The PDK used here is IHP SG13G2 with a modified .lib file: the timing, capacitance and power values were changed, while the .lef, .gds and wire RC files are unchanged. All results below are for the modified .lib, and differ from what the original PDK gives.

--- config.mk ---
export PLATFORM = ihp-sg13g2
export DESIGN_NAME = bit_generator
export DESIGN_NICKNAME = d
export VERILOG_FILES = /design/src/rtl/bit_generator.sv
export SDC_FILE = /design/constraint.sdc
export NUM_CORES = 1
export LEC_CHECK = 0
export BUFFER_PORTS_ARGS = -buffer_cell sg13g2_buf_2
export CORE_AREA = 20 20 83 86
export DETAILED_ROUTE_END_ITERATION = 10
export DIE_AREA = 0 0 103 106
export LIB_FILES = /design/modified/sg13g2_stdcell_typ_1p20V_25C.lib
export PLACE_DENSITY = 0.74
export SLEW_MARGIN = 10
export SYNTH_ARGS = -nofsm -noshare
export SYNTH_HDL_FRONTEND = slang
export SYNTH_SLANG_ARGS = --single-unit
--- constraint.sdc ---
create_clock -name clk -period 2.58 [get_ports clk]
set_input_delay 0.516 -clock clk [delete_from_list [all_inputs] [get_ports clk]]
set_output_delay 0.516 -clock clk [all_outputs]
set_load 0.02 [all_outputs]
--- src/rtl/bit_generator.sv ---
// bit_generator: WS2812B serial symbol generator (100 MHz clock).
// Emits one timed symbol per request on theBit: data "0", data "1" or a RET
// low period, back-to-back while doGen stays high. genDone pulses during the
// last cycle of every completed symbol.
// Optional build macro BITGEN_INVERT_EN: drive theBit inverted (idle high)
// for an inverting level shifter; genDone timing is unaffected.
module bit_generator #(
  parameter int T0H_CYC = 40,
  parameter int T1H_CYC = 80,
  parameter int BIT_CYC = 125,
  parameter int RET_CYC = 5000,
  parameter int CNT_W   = 13
) (
  input  logic       clk,
  input  logic       reset,
  output logic       theBit,
  output logic       genDone,
  input  logic [1:0] genMode,
  input  logic       doGen
);

  typedef enum logic {
    ST_IDLE   = 1'b0,
    ST_ACTIVE = 1'b1
  } state_t;

  localparam logic [CNT_W-1:0] T0H_K    = CNT_W'(T0H_CYC);
  localparam logic [CNT_W-1:0] T1H_K    = CNT_W'(T1H_CYC);
  localparam logic [CNT_W-1:0] BIT_LAST = CNT_W'(BIT_CYC - 1);
  localparam logic [CNT_W-1:0] RET_LAST = CNT_W'(RET_CYC - 1);
  localparam logic [CNT_W-1:0] CNT_ONE  = CNT_W'(1);

`ifdef BITGEN_INVERT_EN
  localparam logic LINE_INV = 1'b1;
`else
  localparam logic LINE_INV = 1'b0;
`endif

  state_t           r_state;
  state_t           w_state_nxt;
  logic [1:0]       r_mode;
  logic [1:0]       w_mode_nxt;
  logic [CNT_W-1:0] r_cnt;
  logic [CNT_W-1:0] w_cnt_nxt;
  logic             r_bit;
  logic             w_bit_nxt;
  logic             r_done;
  logic             w_done_nxt;

  // Index of the last cycle of a symbol; RET is long, all other modes
  // (including the invalid 01) last one data-bit period.
  function automatic logic [CNT_W-1:0] sym_last(input logic [1:0] mode);
    logic [CNT_W-1:0] last;
    case (mode)
      2'b00:   last = RET_LAST;
      default: last = BIT_LAST;
    endcase
    return last;
  endfunction

  // Line level (before optional inversion) at cycle k of a symbol.
  function automatic logic sym_level(input logic [1:0] mode, input logic [CNT_W-1:0] k);
    logic lvl;
    case (mode)
      2'b11:   lvl = (k < T1H_K);
      2'b10:   lvl = (k < T0H_K);
      default: lvl = 1'b0;
    endcase
    return lvl;
  endfunction

  // Next-state, counter and output decode; outputs are computed for the
  // cycle about to start so they can be registered with no start latency.
  always_comb begin
    w_state_nxt = r_state;
    w_mode_nxt  = r_mode;
    w_cnt_nxt   = r_cnt;
    w_bit_nxt   = LINE_INV;
    w_done_nxt  = 1'b0;

    case (r_state)
      ST_IDLE: begin
        if (doGen) begin
          w_state_nxt = ST_ACTIVE;
          w_mode_nxt  = genMode;
          w_cnt_nxt   = '0;
        end else begin
          w_state_nxt = ST_IDLE;
          w_cnt_nxt   = '0;
        end
      end
      ST_ACTIVE: begin
        if (r_cnt == sym_last(r_mode)) begin
          if (doGen) begin
            // Seamless restart: genMode is sampled only here.
            w_state_nxt = ST_ACTIVE;
            w_mode_nxt  = genMode;
            w_cnt_nxt   = '0;
          end else begin
            w_state_nxt = ST_IDLE;
            w_cnt_nxt   = '0;
          end
        end else begin
          w_state_nxt = ST_ACTIVE;
          w_cnt_nxt   = r_cnt + CNT_ONE;
        end
      end
      default: begin
        w_state_nxt = ST_IDLE;
        w_cnt_nxt   = '0;
      end
    endcase

    if (w_state_nxt == ST_ACTIVE) begin
      w_bit_nxt  = sym_level(w_mode_nxt, w_cnt_nxt) ^ LINE_INV;
      w_done_nxt = (w_cnt_nxt == sym_last(w_mode_nxt));
    end else begin
      w_bit_nxt  = LINE_INV;
      w_done_nxt = 1'b0;
    end
  end

  // State, counter, latched mode and registered outputs; reset wins.
  always_ff @(posedge clk) begin
    if (reset) begin
      r_state <= ST_IDLE;
      r_mode  <= 2'b00;
      r_cnt   <= '0;
      r_bit   <= LINE_INV;
      r_done  <= 1'b0;
    end else begin
      r_state <= w_state_nxt;
      r_mode  <= w_mode_nxt;
      r_cnt   <= w_cnt_nxt;
      r_bit   <= w_bit_nxt;
      r_done  <= w_done_nxt;
    end
  end

  assign theBit  = r_bit;
  assign genDone = r_done;

endmodule

--- ihp-sg13g2_excerpts/config.mk ---
# Excerpt of ihp-sg13g2/config.mk
# The design's config.mk overrides what is set with ?=.
export DONT_USE_CELLS += \
sg13g2_lgcp_1 \
sg13g2_sighold \
sg13g2_slgcp_1 \
sg13g2_dfrbp_2
export MIN_ROUTING_LAYER    ?= Metal2
export MAX_ROUTING_LAYER    ?= Metal5
--- ihp-sg13g2_excerpts/tech.lef ---
# Excerpt of ihp-sg13g2/lef/sg13g2_tech.lef
LAYER Metal1
  TYPE ROUTING ;
  DIRECTION HORIZONTAL ;
  PITCH 0.42 ;
  WIDTH 0.16 ;
END Metal1
LAYER Metal2
  TYPE ROUTING ;
  DIRECTION VERTICAL ;
  PITCH 0.48 ;
  WIDTH 0.20 ;
END Metal2
LAYER Metal3
  TYPE ROUTING ;
  DIRECTION HORIZONTAL ;
  PITCH 0.42 ;
  WIDTH 0.20 ;
END Metal3
LAYER Metal4
  TYPE ROUTING ;
  DIRECTION VERTICAL ;
  PITCH 0.48 ;
  WIDTH 0.20 ;
END Metal4
LAYER Metal5
  TYPE ROUTING ;
  DIRECTION HORIZONTAL ;
  PITCH 0.42 ;
  WIDTH 0.20 ;
END Metal5
# Excerpt of ihp-sg13g2/lef/sg13g2_stdcell.lef
SITE CoreSite
  CLASS CORE ;
  SIZE 0.48 BY 3.78 ;
END CoreSite
--- ihp-sg13g2_excerpts/setRC.tcl ---
# Excerpt of ihp-sg13g2/setRC.tcl
# Resistance in kohm and capacitance in pF, per um of wire. Final timing uses extracted values instead.
set_layer_rc -layer Metal2 -resistance 2.53519E-03 -capacitance 1.69121E-04
set_layer_rc -layer Metal3 -resistance 1.54329E-03 -capacitance 1.82832E-04
set_layer_rc -layer Metal4 -resistance 6.31424E-04 -capacitance 1.66454E-04
set_layer_rc -layer Metal5 -resistance 6.84051E-04 -capacitance 8.57431E-05
set_wire_rc -signal -resistance 2.07259E-03 -capacitance 1.73072E-04
set_wire_rc -clock -resistance 2.48603E-03 -capacitance 1.44812E-04
--- ihp-sg13g2_excerpts/modified/cells.lib ---
/* modified .lib: these are not the original PDK's values */
/* An excerpt, not the whole library; the values are the modified ones that the flow read. Cells:
   for some kinds of gate, the type with the most instances after synthesis of the first run. It
   also covers part of the worst setup path after synthesis of the first run. Delay tables are given
   for some arcs of that path, cut to the rows and columns near its slews and loads. The other
   tables are samples, cut to their first index points. Other cells, attributes and tables are
   omitted. */
/* /design/modified/sg13g2_stdcell_typ_1p20V_25C.lib (modified) */
library (sg13g2_stdcell_typ_1p20V_25C) {
  delay_model : table_lookup;
  capacitive_load_unit (1,pf);
  leakage_power_unit : "1pW";
  time_unit : "1ns";
  voltage_unit : "1V";
  nom_voltage : 1.2;
  power_lut_template (POWER_7x7ds1) {
    variable_1 : input_transition_time;
    variable_2 : total_output_net_capacitance;
  }
  lu_table_template (TIMING_DELAY_7x7ds1) {
    variable_1 : input_net_transition;
    variable_2 : total_output_net_capacitance;
  }
  power_lut_template (passive_POWER_7x1ds1) {
    variable_1 : input_transition_time;
  }
  cell (sg13g2_a21oi_1) {
    area : 9.072;
    cell_leakage_power : 64.1071;
    pin (Y) {
      direction : "output";
      function : "!((A1*A2)+B1)";
      timing () {
        related_pin : "A2";
        timing_sense : negative_unate;
        timing_type : combinational;
        cell_fall (TIMING_DELAY_7x7ds1) {
          index_1 ("0.0966, 0.174");
          index_2 ("0.001, 0.0234");
          values ( \
            "0.121842, 0.294979", \
            "0.153646, 0.349311" \
          );
        }
      }
    }
    pin (A1) {
      direction : "input";
      capacitance : 0.00421949;
      rise_capacitance : 0.00418029;
      fall_capacitance : 0.00425869;
    }
    pin (A2) {
      direction : "input";
      capacitance : 0.00426929;
      rise_capacitance : 0.00433415;
      fall_capacitance : 0.00420442;
    }
    pin (B1) {
      direction : "input";
      capacitance : 0.00402961;
      rise_capacitance : 0.00412832;
      fall_capacitance : 0.00393091;
    }
  }
  cell (sg13g2_and2_1) {
    area : 9.072;
    cell_leakage_power : 74.3094;
    pin (X) {
      direction : "output";
      function : "(A*B)";
      timing () {
        related_pin : "A";
        timing_sense : positive_unate;
        timing_type : combinational;
        cell_rise (TIMING_DELAY_7x7ds1) {
          index_1 ("0.0186, 0.0966, 0.174");
          index_2 ("0.001, 0.0234, 0.039");
          values ( \
            "0.0722643, 0.147239, 0.194876", \
            "0.107351, 0.183387, 0.23094", \
            "0.130376, 0.207313, 0.255112" \
          );
        }
      }
    }
    pin (A) {
      direction : "input";
      capacitance : 0.00376299;
      rise_capacitance : 0.00376567;
      fall_capacitance : 0.0037603;
    }
    pin (B) {
      direction : "input";
      capacitance : 0.00375346;
      rise_capacitance : 0.00383246;
      fall_capacitance : 0.00367446;
    }
  }
  cell (sg13g2_buf_8) {
    area : 23.5872;
    cell_leakage_power : 394.833;
    pin (X) {
      direction : "output";
      function : "A";
      timing () {
        related_pin : "A";
        timing_sense : positive_unate;
        timing_type : combinational;
        cell_rise (TIMING_DELAY_7x7ds1) {
          index_1 ("0.0186, 0.0966");
          index_2 ("0.001, 0.1872");
          values ( \
            "0.0726315, 0.167324", \
            "0.121782, 0.218004" \
          );
        }
      }
    }
    pin (A) {
      direction : "input";
      capacitance : 0.00925104;
      rise_capacitance : 0.00940556;
      fall_capacitance : 0.00909654;
    }
  }
  cell (sg13g2_dfrbpq_1) {
    area : 48.9888;
    cell_leakage_power : 193.996;
    pin (Q) {
      direction : "output";
      function : "IQ";
      timing () {
        related_pin : "CLK";
        timing_sense : non_unate;
        timing_type : rising_edge;
        cell_rise (TIMING_DELAY_7x7ds1) {
          index_1 ("0.0186, 0.0966");
          index_2 ("0.0234, 0.039");
          values ( \
            "0.301316, 0.360226", \
            "0.353195, 0.412262" \
          );
        }
      }
    }
    pin (CLK) {
      direction : "input";
      capacitance : 0.00357289;
      rise_capacitance : 0.00383046;
      fall_capacitance : 0.00327238;
      internal_power () {
        rise_power (passive_POWER_7x1ds1) {
          index_1 ("0.0186, 0.0966");
          values ( \
            "0.01889, 0.0182295" \
          );
        }
      }
    }
    pin (D) {
      direction : "input";
      capacitance : 0.00183131;
      rise_capacitance : 0.00181829;
      fall_capacitance : 0.00184434;
    }
    pin (RESET_B) {
      direction : "input";
      capacitance : 0.00656179;
      rise_capacitance : 0.0065746;
      fall_capacitance : 0.00655111;
    }
    ff (IQ,IQN) {
      clear : "RESET_B'";
      clocked_on : "CLK";
      next_state : "D";
    }
  }
  cell (sg13g2_inv_1) {
    area : 5.4432;
    cell_leakage_power : 47.2524;
    pin (Y) {
      direction : "output";
      function : "!(A)";
      timing () {
        related_pin : "A";
        timing_sense : negative_unate;
        timing_type : combinational;
        cell_rise (TIMING_DELAY_7x7ds1) {
          index_1 ("0.0186, 0.0966");
          index_2 ("0.001, 0.0234, 0.039");
          values ( \
            "0.034343, 0.141778, 0.213989", \
            "0.0665218, 0.212723, 0.287811" \
          );
        }
      }
    }
    pin (A) {
      direction : "input";
      capacitance : 0.00306817;
      rise_capacitance : 0.00312354;
      fall_capacitance : 0.00301281;
    }
  }
  cell (sg13g2_mux2_1) {
    area : 18.144;
    cell_leakage_power : 155.194;
    pin (X) {
      direction : "output";
      function : "(!S*A0)+(S*A1)";
      timing () {
        related_pin : "A0";
        timing_sense : positive_unate;
        timing_type : combinational;
        cell_rise (TIMING_DELAY_7x7ds1) {
          index_1 ("0.0186, 0.0966");
          index_2 ("0.001, 0.0234");
          values ( \
            "0.100314, 0.189982", \
            "0.145406, 0.235497" \
          );
        }
      }
    }
    pin (A0) {
      direction : "input";
      capacitance : 0.00286397;
      rise_capacitance : 0.0029077;
      fall_capacitance : 0.00282022;
    }
    pin (A1) {
      direction : "input";
      capacitance : 0.00297115;
      rise_capacitance : 0.00301471;
      fall_capacitance : 0.00292759;
    }
    pin (S) {
      direction : "input";
      capacitance : 0.00520182;
      rise_capacitance : 0.00524949;
      fall_capacitance : 0.00515415;
    }
  }
  cell (sg13g2_nand3_1) {
    area : 9.072;
    cell_leakage_power : 61.9012;
    pin (Y) {
      direction : "output";
      function : "!(A*B*C)";
    }
    pin (A) {
      direction : "input";
      capacitance : 0.00388769;
      rise_capacitance : 0.00393625;
      fall_capacitance : 0.00383913;
    }
    pin (B) {
      direction : "input";
      capacitance : 0.00406281;
      rise_capacitance : 0.00420513;
      fall_capacitance : 0.00392049;
    }
    pin (C) {
      direction : "input";
      capacitance : 0.00402188;
      rise_capacitance : 0.00418534;
      fall_capacitance : 0.00385842;
    }
  }
  cell (sg13g2_nand4_1) {
    area : 10.8864;
    pin (Y) {
      direction : "output";
      function : "!(A*B*C*D)";
      timing () {
        related_pin : "D";
        timing_sense : negative_unate;
        timing_type : combinational;
        cell_fall (TIMING_DELAY_7x7ds1) {
          index_1 ("0.0186, 0.0966, 0.174, 0.3294");
          index_2 ("0.001, 0.0234");
          values ( \
            "0.118628, 0.373073", \
            "0.155575, 0.414679", \
            "0.180895, 0.448213", \
            "0.218061, 0.506241" \
          );
        }
      }
    }
    pin (A) {
      direction : "input";
      capacitance : 0.00387589;
      rise_capacitance : 0.00391833;
      fall_capacitance : 0.00383343;
    }
    pin (B) {
      direction : "input";
      capacitance : 0.00406396;
      rise_capacitance : 0.00419442;
      fall_capacitance : 0.00393348;
    }
    pin (C) {
      direction : "input";
      capacitance : 0.00408924;
      rise_capacitance : 0.00423687;
      fall_capacitance : 0.00394162;
    }
    pin (D) {
      direction : "input";
      capacitance : 0.00404911;
      rise_capacitance : 0.00421371;
      fall_capacitance : 0.00388452;
    }
  }
  cell (sg13g2_nor2_1) {
    area : 7.2576;
    cell_leakage_power : 46.4372;
    pin (Y) {
      direction : "output";
      function : "!(A+B)";
      internal_power () {
        related_pin : "B";
        rise_power (POWER_7x7ds1) {
          index_1 ("0.0186, 0.0966");
          index_2 ("0.001, 0.0234, 0.039");
          values ( \
            "0.00395054, 0.00468944, 0.00469388", \
            "0.003803, 0.00424148, 0.00430429" \
          );
        }
      }
    }
    pin (A) {
      direction : "input";
      capacitance : 0.00410492;
      rise_capacitance : 0.00406644;
      fall_capacitance : 0.00414339;
    }
    pin (B) {
      direction : "input";
      capacitance : 0.00394073;
      rise_capacitance : 0.00404024;
      fall_capacitance : 0.00384121;
    }
  }
  cell (sg13g2_nor4_2) {
    area : 21.7728;
    pin (Y) {
      direction : "output";
      function : "!(A+B+C+D)";
      timing () {
        related_pin : "D";
        timing_sense : negative_unate;
        timing_type : combinational;
        cell_rise (TIMING_DELAY_7x7ds1) {
          index_1 ("0.174, 0.3294, 0.6408");
          index_2 ("0.001, 0.0468, 0.078");
          values ( \
            "0.146174, 0.54997, 0.809313", \
            "0.181173, 0.630546, 0.891429", \
            "0.232541, 0.774606, 1.05466" \
          );
        }
      }
    }
    pin (A) {
      direction : "input";
      capacitance : 0.00777449;
      rise_capacitance : 0.00768467;
      fall_capacitance : 0.00786429;
    }
    pin (B) {
      direction : "input";
      capacitance : 0.00771817;
      rise_capacitance : 0.00769474;
      fall_capacitance : 0.00774158;
    }
    pin (C) {
      direction : "input";
      capacitance : 0.00765728;
      rise_capacitance : 0.0076952;
      fall_capacitance : 0.00761936;
    }
    pin (D) {
      direction : "input";
      capacitance : 0.00747086;
      rise_capacitance : 0.00772022;
      fall_capacitance : 0.0072215;
    }
  }
  cell (sg13g2_o21ai_1) {
    area : 9.072;
    cell_leakage_power : 98.7792;
    pin (Y) {
      direction : "output";
      function : "!((A1+A2)*B1)";
      timing () {
        related_pin : "A2";
        timing_sense : negative_unate;
        timing_type : combinational;
        cell_rise (TIMING_DELAY_7x7ds1) {
          index_1 ("0.0966, 0.174, 0.3294");
          index_2 ("0.001, 0.0234, 0.039");
          values ( \
            "0.126572, 0.362868, 0.517991", \
            "0.1563, 0.412985, 0.568738", \
            "0.199189, 0.506148, 0.67108" \
          );
        }
      }
    }
    pin (A1) {
      direction : "input";
      capacitance : 0.00354013;
      rise_capacitance : 0.00363739;
      fall_capacitance : 0.00344287;
    }
    pin (A2) {
      direction : "input";
      capacitance : 0.00350763;
      rise_capacitance : 0.00370392;
      fall_capacitance : 0.00331134;
    }
    pin (B1) {
      direction : "input";
      capacitance : 0.00337011;
      rise_capacitance : 0.0034646;
      fall_capacitance : 0.00327562;
    }
  }
  cell (sg13g2_or4_1) {
    area : 14.5152;
    cell_leakage_power : 67.0189;
    pin (X) {
      direction : "output";
      function : "(A+B+C+D)";
      timing () {
        related_pin : "A";
        timing_sense : positive_unate;
        timing_type : combinational;
        cell_rise (TIMING_DELAY_7x7ds1) {
          index_1 ("0.0186, 0.0966, 0.174");
          index_2 ("0.001, 0.0234");
          values ( \
            "0.075656, 0.153654", \
            "0.123906, 0.201732", \
            "0.157247, 0.236457" \
          );
        }
      }
    }
    pin (A) {
      direction : "input";
      capacitance : 0.00323481;
      rise_capacitance : 0.00325127;
      fall_capacitance : 0.00321835;
    }
    pin (B) {
      direction : "input";
      capacitance : 0.00312144;
      rise_capacitance : 0.00316531;
      fall_capacitance : 0.00307757;
    }
    pin (C) {
      direction : "input";
      capacitance : 0.00308049;
      rise_capacitance : 0.00314421;
      fall_capacitance : 0.00301677;
    }
    pin (D) {
      direction : "input";
      capacitance : 0.00297786;
      rise_capacitance : 0.00310821;
      fall_capacitance : 0.00284751;
    }
  }
  cell (sg13g2_tiehi) {
    area : 7.2576;
    cell_leakage_power : 26.1297;
    pin (L_HI) {
      direction : "output";
      function : "1";
    }
  }
  cell (sg13g2_xnor2_1) {
    area : 14.5152;
    cell_leakage_power : 112.965;
    pin (Y) {
      direction : "output";
      function : "!(A^B)";
      timing () {
        related_pin : "A";
        timing_sense : non_unate;
        timing_type : combinational;
        cell_rise (TIMING_DELAY_7x7ds1) {
          index_1 ("0.0186, 0.0966");
          index_2 ("0.001, 0.0234, 0.039");
          values ( \
            "0.0875777, 0.300128, 0.444919", \
            "0.13192, 0.351919, 0.497295" \
          );
        }
      }
      internal_power () {
        related_pin : "B";
        rise_power (POWER_7x7ds1) {
          index_1 ("0.0186, 0.0966");
          index_2 ("0.001, 0.0234, 0.039");
          values ( \
            "0.0121706, 0.01212, 0.0118439", \
            "0.0116547, 0.0118959, 0.0118373" \
          );
        }
      }
    }
    pin (A) {
      direction : "input";
      capacitance : 0.00624019;
      rise_capacitance : 0.00627703;
      fall_capacitance : 0.00620335;
    }
    pin (B) {
      direction : "input";
      capacitance : 0.00564802;
      rise_capacitance : 0.00567167;
      fall_capacitance : 0.00562438;
    }
  }
}
Results with the modified .lib:
# ---- After elaboration in Yosys (flattened, before gate mapping)
# Cells that the tools add are included.
dict set report totals {
  mem_bits_ro 0
  ramBits 0
  regBits 18
  elab_cells 30
  output_inout_bits 2
  latchBits 0
  inputBits 5
  memories 0
}
dict set report op_classes {
  n_eq_ne 4
  n_lt_le_gt_ge 2
  reduce_logical 3
  bitwise_logic 2
  add_sub_neg 1
  n_shift 0
  div_mod_pow 0
  n_mul 0
  mux 13
}
# op n
set ops {}
lappend ops {{13-bit two-way mux} 5}
lappend ops {{13-bit equality test} 2}
lappend ops {{13-bit one-hot mux with 2 select lines} 1}
lappend ops {{13-bit by 1-bit adder with 13-bit output (second input constant)} 1}
lappend ops {{13-bit by 6-bit less-than comparator with 1-bit output (second input constant)} 1}
lappend ops {{13-bit by 7-bit less-than comparator with 1-bit output (second input constant)} 1}
lappend ops {{2-bit equality test (second input constant)} 2}
lappend ops {{2-bit zero test} 2}
lappend ops {{2-bit two-way mux} 2}
lappend ops {{1-bit one-hot mux with 2 select lines} 2}
lappend ops {{2-bit one-hot mux with 2 select lines} 1}
lappend ops {{1-bit two-way mux} 2}
lappend ops {{1-bit NOT} 2}
lappend ops {{2-bit OR reduction} 1}

# ---- Logic depth before layout (Yosys ltp)
# Gate-level depths: netlist of the first run.
dict set report logic_depth {
  depth_word 10
  ltp_mapped 7
  mapped_depth_nobuf 6
}

# ---- Worst setup path before layout of the first run
# Ideal clock, no wire load.
dict set report synth_path {
  path_kind {reg2reg}
  startpoint {register r_cnt[6]}
  endpoint {register r_mode[0]}
  required_time_ns 2.390
  setup_ns 0.190
  n_path_buf 0
  t_arrival_ns 1.744
  synth_period_minus_slack_ns 1.934
  path_stages_with_launch 7
  slack_ns 0.646
  cell_sequence {dfrbpq_1 nand4_1 nor4_2 a21o_2 a21oi_2 o21ai_1 a21oi_1}
}
dict set report synth_between {
  elab_chain_len 3
}
# element line_no
set synth_rtl {}
lappend synth_rtl {{from (decl)} 43} ;# logic [CNT_W-1:0] r_cnt;
lappend synth_rtl {{from (signal assigned)} 134} ;# r_cnt <= w_cnt_nxt;
lappend synth_rtl {{13-bit equality test} 93} ;# if (r_cnt == sym_last(r_mode)) begin
lappend synth_rtl {{2-bit two-way mux} 93}
lappend synth_rtl {{2-bit one-hot mux with 2 select lines} 81} ;# case (r_state)
lappend synth_rtl {{to (signal assigned)} 133} ;# r_mode <= w_mode_nxt;
lappend synth_rtl {{to (decl)} 41} ;# logic [1:0] r_mode;
# Every way passes these cells.
# A chain may end at the register's enable or synchronous reset.

# ---- Final worst setup path of the first run
dict set report layout_path {
  startpoint {register r_cnt[3]}
  endpoint {register r_mode[0]}
}
# Same word-level chain as after synthesis.

# ---- Use of the excerpt's cells after synthesis of the first run
# lib_cell n total_area_um2
set synth_cells_by_type {}
lappend synth_cells_by_type {nor2_1 25 181.4}
lappend synth_cells_by_type {dfrbpq_1 18 881.8}
lappend synth_cells_by_type {nand3_1 11 99.8}
lappend synth_cells_by_type {xnor2_1 10 145.2}
lappend synth_cells_by_type {o21ai_1 7 63.5}
lappend synth_cells_by_type {a21oi_1 6 54.4}
lappend synth_cells_by_type {inv_1 6 32.7}
lappend synth_cells_by_type {mux2_1 3 54.4}
lappend synth_cells_by_type {or4_1 3 43.5}
lappend synth_cells_by_type {and2_1 3 27.2}
lappend synth_cells_by_type {buf_8 2 47.2}
lappend synth_cells_by_type {nand4_1 2 21.8}
lappend synth_cells_by_type {nor4_2 1 21.8}
lappend synth_cells_by_type {tiehi 1 7.3}
lappend synth_cells_by_type {{other types (17)} 39 431.8}
lappend synth_cells_by_type {{all cells} 137 2113.7}

# ---- Cell delays on the worst setup path before layout of the first run
# Ideal clock, no wire load.
dict set report synth_path_start {
  path_kind {reg2reg}
  launch_clock_arrival_ns 0.0000
}
# lib_cell pins edge_in_out input_transition_ns fanout load_pF cell_delay_ns
set synth_arcs {}
lappend synth_arcs {dfrbpq_1 {CLK -> Q} {rise -> rise} 0.0000 7 0.0270 0.3025}
lappend synth_arcs {nand4_1 {D -> Y} {rise -> fall} 0.1598 3 0.0146 0.3374}
lappend synth_arcs {nor4_2 {D -> Y} {fall -> rise} 0.2955 1 0.0041 0.2032}
lappend synth_arcs {a21o_2 {A2 -> X} {rise -> rise} 0.1848 3 0.0171 0.3030}
lappend synth_arcs {a21oi_2 {A1 -> Y} {rise -> fall} 0.0920 10 0.0343 0.2400}
lappend synth_arcs {o21ai_1 {A2 -> Y} {fall -> rise} 0.2057 1 0.0043 0.2048}
lappend synth_arcs {a21oi_1 {A2 -> Y} {rise -> fall} 0.1547 1 0.0018 0.1529}
dict set report synth_capture {
  t_arrival_ns 1.7438
  required_time_ns 2.3902
  slack_ns 0.6464
}

Results with the modified .lib:
==> flow_summary_export.csv, run 1 <==
group,metric,value,unit
route,post_drt_wl_per_cell,19.5,um
sta,drv_fanout,0,
grt,grt_pass1_vias,950,
critical_path,cp.required,2.66,ns
die,tap_cells,0,
finish,n_fill_cell,205,
die,start_util,56.0,%
grt,antenna_found_initial,0,
clock_network,clk_latency,0.26,ns
finish,stdcell_area,0.00231,mm2
grt,metal2_usage,12.6,%
route,route.metal4.wl,55,um
die,design.die.area,0.0109,mm2
sta,max_freq,429,MHz
synthesis,yosysUniqueCellTypes,31,
power_and_ir_drop,power_leakage,0.0459,uW
die,die_w,103,um
finish,area_growth,9.27,%
finish,nets,169,
power_and_ir_drop,peakVddDrop,2.26,mV
clock_network,root_buffer,"buf_2",
critical_path,arrival,2.41,ns
critical_path,criticalPathCategory,"flip-flop to flip-flop",
grt,overflow,0,
critical_path,path_max_fanout,8,
finish,multi_input_area,0.00112,mm2
clock_network,cts_htree_levels,2,
grt,gr-usage-all-layers,4.56,%
clock_network,cts_tree,"built",
route,first_iter_violations,96,
power_and_ir_drop,power_density,368,mW/mm2
grt,grt_pass1_wl,5390,um
sta,worstMarginPinSlew,0.356,ns
clock_network,postCtsSetupRepairBufs,0,
synthesis,yosysTopAreaCell,"dfrbpq_1",
grt,grt_max_degree,9,
critical_path,crit_path_end_kind,"flip-flop",
sta,rsz0062_at_grt,"false",
clock_network,cts_sinks,18,
synthesis,synth_seq_cells,18,
critical_path,critPathLaunchType,"flip-flop",
critical_path,r2r_end,"r_mode[0]",
finish,regArea,882,um2
critical_path,startpoint,"r_cnt[3]",
sta,max_slew_margin,85.8,%
critical_path,reg2reg_depth,7,
synthesis,synth_most_common_cell,"nor2_1",
synthesis,synthTopCellsByCount,"nor2_1, dfrbpq_1, nand3_1, xnor2_1, nand2_1",
finish,antennaDiodeCount,0,
route,ant_nets,0,
synthesis,syn_avg_cell_area,15.4,um2
synthesis,syn_inst,137,
finish,drive_gt1_share,11.6,%
grt,metal4_usage,0,%
synthesis,synth_top_cell_area_share,41.7,%
route,routed_wl,3190,um
flow_run,drv_cap,0,
sta,clock_skew,0.00526,ns
place,dpl_cell_area,0.00224,mm2
clock_network,clk_pin_slew,0.08,ns
sta,period_share,90.3,%
die,core.rowCount,16,
synthesis,netlist_area,0.00211,mm2
sta,drv_slew,0,
route,wl_metal3,1320,um
place,portBuffers,6,
critical_path,worstReg2RegStart,"r_cnt[3]",
route,first_pass_iters,4,
clock_network,hold_buffers,0,
run_status,status,"completed",
die,coreArea,0.00377,mm2
synthesis,synth_warnings,1,
sta,tns,0,ns
sta,setup_viol,0,
finish,utilization,61.2,%
critical_path,crit_end,"r_mode[0]",
synthesis,synth_area_leaders,"dfrbpq_1, nor2_1, xnor2_1",
die,die_h,106,um
clock_network,cts_resized,0,
sta,period_minus_slack,2.33,ns
hold_path,hp-class,"primary input to flip-flop",
sta,hold_viol,0,
critical_path,r2r_slack,0.25,ns
clock_network,numCtsBuffers,5,
route,drc,0,
clock_network,clk_path_buf_depth,2,
grt,busiest_layer,"Metal2",
place,hpwlAfterDp,2530,um
synthesis,seq_area_frac_synth,41.7,%
route,wl_metal2,1810,um
synthesis,synthFlopType,"dfrbpq_1",
grt,grt_use_metal3,6.58,%
route,avgViaCountPerCell,5.66,
route,vias,929,
place,gp_congestion,0.453,
die,boundaryPins,7,
[metrics by stage]
stage	worst slack (ns)	hold slack, ns	power [uW]	instances
5_1_grt	0.0498	0.476	865	164
3_5_place_dp	0.285	0.554	699	157
2_1_floorplan	0.646	0.493	689	154
6_report	0.251	0.496	849	164
3_3_place_gp	0.415	0.566	699	157
4_1_cts	0.235	0.495	852	164
[per-layer routing]
layer / part of all wire (%) / up-vias
Metal2: 57 / 398
Metal3: 41 / 10
Metal5: 0 / -
Metal1: - / 521
Metal4: 1.7 / 0
[registers in the layout (all words and copies together), names as in the netlist]
name and count:
r_state 1, genDone 1, theBit 1, r_mode 2, r_cnt 13
[worst max-delay path, cell delays in order (launching register included)]
cell and delay [ns]:
dfrbpq_1 0.42, nand4_1 0.41, nor4_2 0.23, a21o_2 0.32, a21oi_2 0.22, buf_1 0.21
nand3b_1 0.19, a21oi_1 0.15
[cell type report]
class / count / share of cell area, %
inverter: 6 / 1.41
timing repair buffer: 8 / 2.99
sequential: 18 / 38.2
clock buffer: 7 / 3.22
tie: 18 / 5.66
multi-input combinational: 107 / 48.5
[placed cells by master, fill, tap and decap left out, types with 4 or more instances in the layout]
cell type,instances
inv_1,6
xor2_1,4
nand3_1,11
o21ai_1,7
nand2_1,9
a21oi_1,6
buf_2,11
nor2_1,25
xnor2_1,10
tiehi,18
dfrbpq_1,18
[worst min-delay path by stage]
stage	start	end	slack [ns]	cells after the start
floorplan	r_mode[1]	theBit	0.49	2
global placement	r_cnt[11]	r_cnt[11]	0.57	2
detailed placement	r_mode[1]	theBit	0.55	2
CTS	reset	r_state	0.49	2
global route	reset	r_state	0.48	2
finish	reset	r_state	0.50	2
[cell families after synthesis]
family	Yosys count	share of synthesized area (%)
simple gates	70	30.8
compound gates	20	10.0
flops	18	41.7
xor+xnor	14	9.61
buf+inv	11	4.89
mux	3	2.58
other cells	1	0.343
[report_power, final]
part           internal (uW)  switching [uW]  total (uW)
Clock                   96.4            68.3         165
Sequential               645            4.92         650
Combinational           14.3            19.4        33.7
Total                    756            92.7         849
Power figures use the tool's default switching activity.
==> run 2: changes to the inputs <==
CELL_PAD_IN_SITES_DETAIL_PLACEMENT = 2   (was unset)
CELL_PAD_IN_SITES_GLOBAL_PLACEMENT = 2   (was unset)
CORE_AREA = unset   (was 20 20 83 86)
CORE_MARGIN = 20   (was unset)
CORE_UTILIZATION = 40   (was unset)
DIE_AREA = unset   (was 0 0 103 106)
PLACE_DENSITY = unset   (was 0.74)
PLACE_DENSITY_LB_ADDON = 0.1   (was unset)
Results with the modified .lib:
==> run 2 against run 1 <==
Against the previous run: global-route usage increased by 0.39 points; register-to-register slack got worse by 0.08 ns; clock skew decreased by 0.0022 ns; sequential power increased by 0.8%; critical path type unchanged; highest routed layer unchanged.
==> flow_summary_export.csv, run 2 (synthesis results as in run 1) <==
group,metric,value,unit
run_status,status,"completed",
sta,hold_viol,0,
clock_network,cts_htree_levels,2,
die,coreArea,0.00493,mm2
critical_path,criticalPathCategory,"flip-flop to flip-flop",
critical_path,crit_path_end_kind,"flip-flop",
finish,n_fill_cell,345,
flow_run,drv_cap,0,
sta,drv_fanout,0,
clock_network,clk_path_buf_depth,2,
sta,period_share,93.5,%
clock_network,root_buffer,"buf_4",
place,hpwlAfterDp,3290,um
grt,gr-usage-all-layers,4.95,%
finish,multi_input_area,0.00112,mm2
critical_path,worstReg2RegStart,"r_cnt[3]",
grt,grt_pass1_vias,1091,
finish,nets,171,
finish,layout_common_cells,"nor2_1, dfrbpq_1, tiehi",
grt,grt_max_degree,9,
clock_network,numCtsBuffers,5,
die,die_h,113,um
route,wl_metal2,2320,um
place,gp_congestion,0.453,
sta,max_slew_margin,86.3,%
finish,area_growth,11.2,%
critical_path,slowest_delay,0.42,ns
clock_network,clk_pin_slew,0.06,ns
finish,final_common_cell,"nor2_1",
die,tap_cells,0,
clock_network,clk_latency,0.26,ns
hold_path,holdCritStartpoint,"reset",
grt,antenna_found_initial,0,
hold_path,hp-class,"primary input to flip-flop",
sta,tns,0,ns
finish,top_regs,"r_cnt: 13 flops, r_mode: 2 flops",
route,routed_wl,4210,um
route,vias,987,
route,first_iter_violations,42,
clock_network,hold_buffers,0,
finish,drive_gt1_share,11.4,%
critical_path,path_max_fanout,8,
critical_path,path_cells,"nand4_1 -> nor4_2 -> a21o_2 -> a21oi_2 -> buf_1 -> nand3b_1 -> a21oi_1",
route,post_drt_wl_per_cell,25.4,um
sta,period_minus_slack,2.41,ns
finish,largest_reg_flops,13,
power_and_ir_drop,power_leakage,0.0746,uW
sta,max_freq,415,MHz
grt,grt_pass1_wl,6830,um
route,ant_nets,0,
sta,worstMarginPinSlew,0.343,ns
finish,largest-register,"r_cnt",
die,die_w,113,um
finish,regArea,882,um2
power_and_ir_drop,peakVddDrop,2.23,mV
route,drc,0,
die,boundaryPins,7,
clock_network,cts_tree,"built",
route,route.metal4.wl,47,um
die,start_util,42.9,%
die,core.rowCount,18,
critical_path,critPathLaunchType,"flip-flop",
place,portBuffers,6,
route,wl_metal3,1840,um
critical_path,cp.required,2.65,ns
route,avgViaCountPerCell,5.95,
clock_network,cts_sinks,18,
grt,overflow,0,
sta,setup_viol,0,
sta,rsz0062_at_grt,"false",
power_and_ir_drop,p_total,910,uW
critical_path,startpoint,"r_cnt[3]",
route,first_pass_iters,4,
critical_path,arrival,2.48,ns
die,design.die.area,0.0127,mm2
sta,drv_slew,0,
critical_path,critPathSlowestCell,"dfrbpq_1",
finish,antennaDiodeCount,0,
sta,clock_skew,0.00303,ns
power_and_ir_drop,power_density,387,mW/mm2
## run 2: changes by cell type in the layout (fill, tap and decap cells not counted)
cell	previous run	this run
buf_2	11	6
buf_1	2	4
buf_4	2	7
## run 2: worst paths after layout
path / endpoint / slack, ns / cells past startpoint
setup / recovery: r_mode[0] / 0.17 / 7
hold / removal: r_state / 0.51 / 2
setup reg to reg: r_mode[0] / 0.17 / 7
hold reg to reg: r_cnt[0] / 0.60 / 1
## run 2: final cells by class
cell class / instances / area share [%]
repair buffers: 10 / 3.55
tie cells: 18 / 5.56
flip-flops and latches: 18 / 37.5
clock buffers: 7 / 4.32
inverters: 6 / 1.39
multi-input cells: 107 / 47.7
## run 2: worst max-delay path, delay by kind of cell, from the launching register on
family,cells,cell delay (ns)
DFF,1,0.42
AOI/OAI and AO/OA,3,0.74
buffers and inverters,1,0.20
and+or+nand+nor,3,0.85
## run 2: what timing repair did
item,CTS,global route
resized for setup,0,0
endpoints found under the setup margin,0,2
setup buffers,0,1
## run 2: stage by stage
stage | area [um2] | hold slack, ns | worst slack [ns] | instances | util [%]
floorplan | 2240 | 0.493 | 0.646 | 154 | -
global placement | 2240 | 0.566 | 0.371 | 158 | 45.5
detailed placement | 2240 | 0.579 | 0.220 | 158 | 45.5
CTS | 2340 | 0.518 | 0.168 | 165 | 47.5
global route | 2350 | 0.528 | 0.0254 | 166 | 47.7
finish | 2350 | 0.514 | 0.168 | 166 | 47.7
## run 2: power breakdown
part | switching, uW | total [uW] | internal [uW]
Clock | 75.7 | 220 | 144
Combinational | 20.6 | 35.0 | 14.3
Sequential | 5.24 | 655 | 650
## run 2: per-layer routing
layer | GRT usage [%] | share of wire, % | vias to the layer above
Metal1 | - | - | 525
Metal2 | 12.8 | 55 | 449
Metal5 | 0 | 0 | -
Metal4 | 0 | 1.1 | 0
Metal3 | 7.67 | 44 | 13
==> run 3: changes to the inputs <==
CORE_UTILIZATION = 43   (was 40)
clock period = 3 ns   (was 2.58 ns; I/O delays follow)
Results with the modified .lib:
==> run 3 against run 2 <==
Against the previous run: wire length decreased by 0.74%; largest cell class unchanged; hold slack improved by 0.059 ns; power decreased by 14%; final cell count decreased by 1.2%; critical path depth unchanged.
==> flow_summary_export.csv, run 3 (synthesis results as in run 1) <==
group,metric,value,unit
run_status,status,"completed",
die,core.rowCount,17,
power_and_ir_drop,peakVddDrop,2.80,mV
sta,hold_viol,0,
finish,layout_common_cells,"nor2_1, dfrbpq_1, tiehi",
clock_network,root_buffer,"buf_4",
route,routed_wl,4180,um
route,drc,0,
critical_path,criticalPathCategory,"flip-flop to flip-flop",
grt,grt_pass1_wl,6850,um
route,vias,1024,
finish,final_common_cell,"nor2_1",
die,start_util,47.3,%
route,avgViaCountPerCell,6.24,
critical_path,r2r_slack,0.61,ns
place,dp_slack,0.683,ns
sta,max_slew_margin,84.9,%
power_and_ir_drop,power_density,336,mW/mm2
critical_path,cp.required,3.08,ns
finish,regArea,882,um2
place,hpwlAfterDp,3300,um
sta,clock_skew,0.00158,ns
route,ant_nets,0,
sta,postLayoutSetupSlackWorst,0.614,ns
critical_path,slowest_delay,0.43,ns
finish,antennaDiodeCount,0,
finish,area_growth,10.6,%
clock_network,hold_buffers,0,
clock_network,numCtsBuffers,5,
sta,period_share,79.5,%
clock_network,postCtsSetupRepairBufs,0,
clock_network,clk_pin_slew,0.06,ns
critical_path,path_max_fanout,8,
clock_network,clk_latency,0.26,ns
route,first_pass_iters,4,
place,portBuffers,6,
hold_path,hp-class,"flip-flop to flip-flop",
finish,drive_gt1_share,11.6,%
sta,worstMarginPinSlew,0.380,ns
finish,largest_reg_flops,13,
place,gp_congestion,0.453,
critical_path,path_cells,"nand4_1 -> nor4_2 -> a21o_2 -> a21oi_2 -> buf_1 -> nand3b_1 -> a21oi_1",
clock_network,cts_htree_levels,2,
finish,largest-register,"r_cnt",
clock_network,cts_tree,"built",
die,die_h,110,um
critical_path,critPathSlowestCell,"nand4_1",
route,first_iter_violations,77,
grt,grt_pass1_vias,1087,
grt,gr-usage-all-layers,5.04,%
critical_path,crit_family,"simple AND/OR/NAND/NOR gates",
route,post_drt_wl_per_cell,25.5,um
grt,antenna_found_initial,0,
die,boundaryPins,7,
finish,nets,169,
clock_network,cts_sinks,18,
critical_path,cp_num_buf_inv,1,
clock_network,clk_path_buf_depth,2,
sta,drv_fanout,0,
sta,period_minus_slack,2.39,ns
sta,setup_viol,0,
clock_network,cts_resized,0,
critical_path,critPathLaunchType,"flip-flop",
sta,max_freq,419,MHz
grt,overflow,0,
finish,multi_input_area,0.00112,mm2
power_and_ir_drop,power_leakage,0.0638,uW
flow_run,drv_cap,0,
sta,drv_slew,0,
finish,n_fill_cell,293,
critical_path,arrival,2.46,ns
sta,rsz0062_at_grt,"false",
die,design.die.area,0.0121,mm2
critical_path,crit_path_end_kind,"flip-flop",
die,die_w,110,um
finish,top_regs,"r_cnt: 13 flops, r_mode: 2 flops",
grt,grt_max_degree,9,
sta,tns,0,ns
die,coreArea,0.00447,mm2
die,tap_cells,0,
## run 3: cell count changes in the layout (fill, tap and decap cells not counted)
cell,change
buf_1,-2
## run 3: worst paths after layout
path,start,to,depth (start not counted)
max,r_cnt[3],r_mode[1],7
min,r_cnt[0],r_cnt[0],1
max reg2reg,r_cnt[3],r_mode[1],7
min reg2reg,r_cnt[0],r_cnt[0],1
## run 3: metal layers
metal	track usage, %	routed length [um]	up-vias	share of wire, %
Metal4	0	112	0	2.7
Metal2	13.3	2340	479	56
Metal5	0	0	-	0
Metal3	7.59	1730	21	41
Metal1	-	-	524	-
## run 3: final cells by class
type	count	area share [%]
multi-input cells	107	48.0
flip-flops and latches	18	37.7
tie cells	18	5.59
clock buffers	7	4.35
repair buffers	8	2.95
inverters	6	1.40
## run 3: worst register-to-register path, stage by stage (launching register included)
cell      delay, ns
dfrbpq_1       0.40
nand4_1        0.43
nor4_2         0.24
a21o_2         0.33
a21oi_2        0.16
buf_1          0.24
nand3b_1       0.24
a21oi_1        0.15
## run 3: where the power goes
part / internal [uW] / switching [uW]
clock network: 124 / 65.8
logic: 12.3 / 18.4
registers: 559 / 4.49
total: 695 / 88.7
## run 3: per-stage QoR
stage	utilization, %	hold WS [ns]	instance area (um2)	std cells	power, uW
final	52.3	0.573	2340	164	784
after global routing	52.3	0.593	2340	164	799
after CTS	52.3	0.586	2340	164	786
after detailed placement	50.0	0.562	2240	157	603
after global placement	50.0	0.562	2240	157	601
after floorplan	-	0.493	2240	154	593
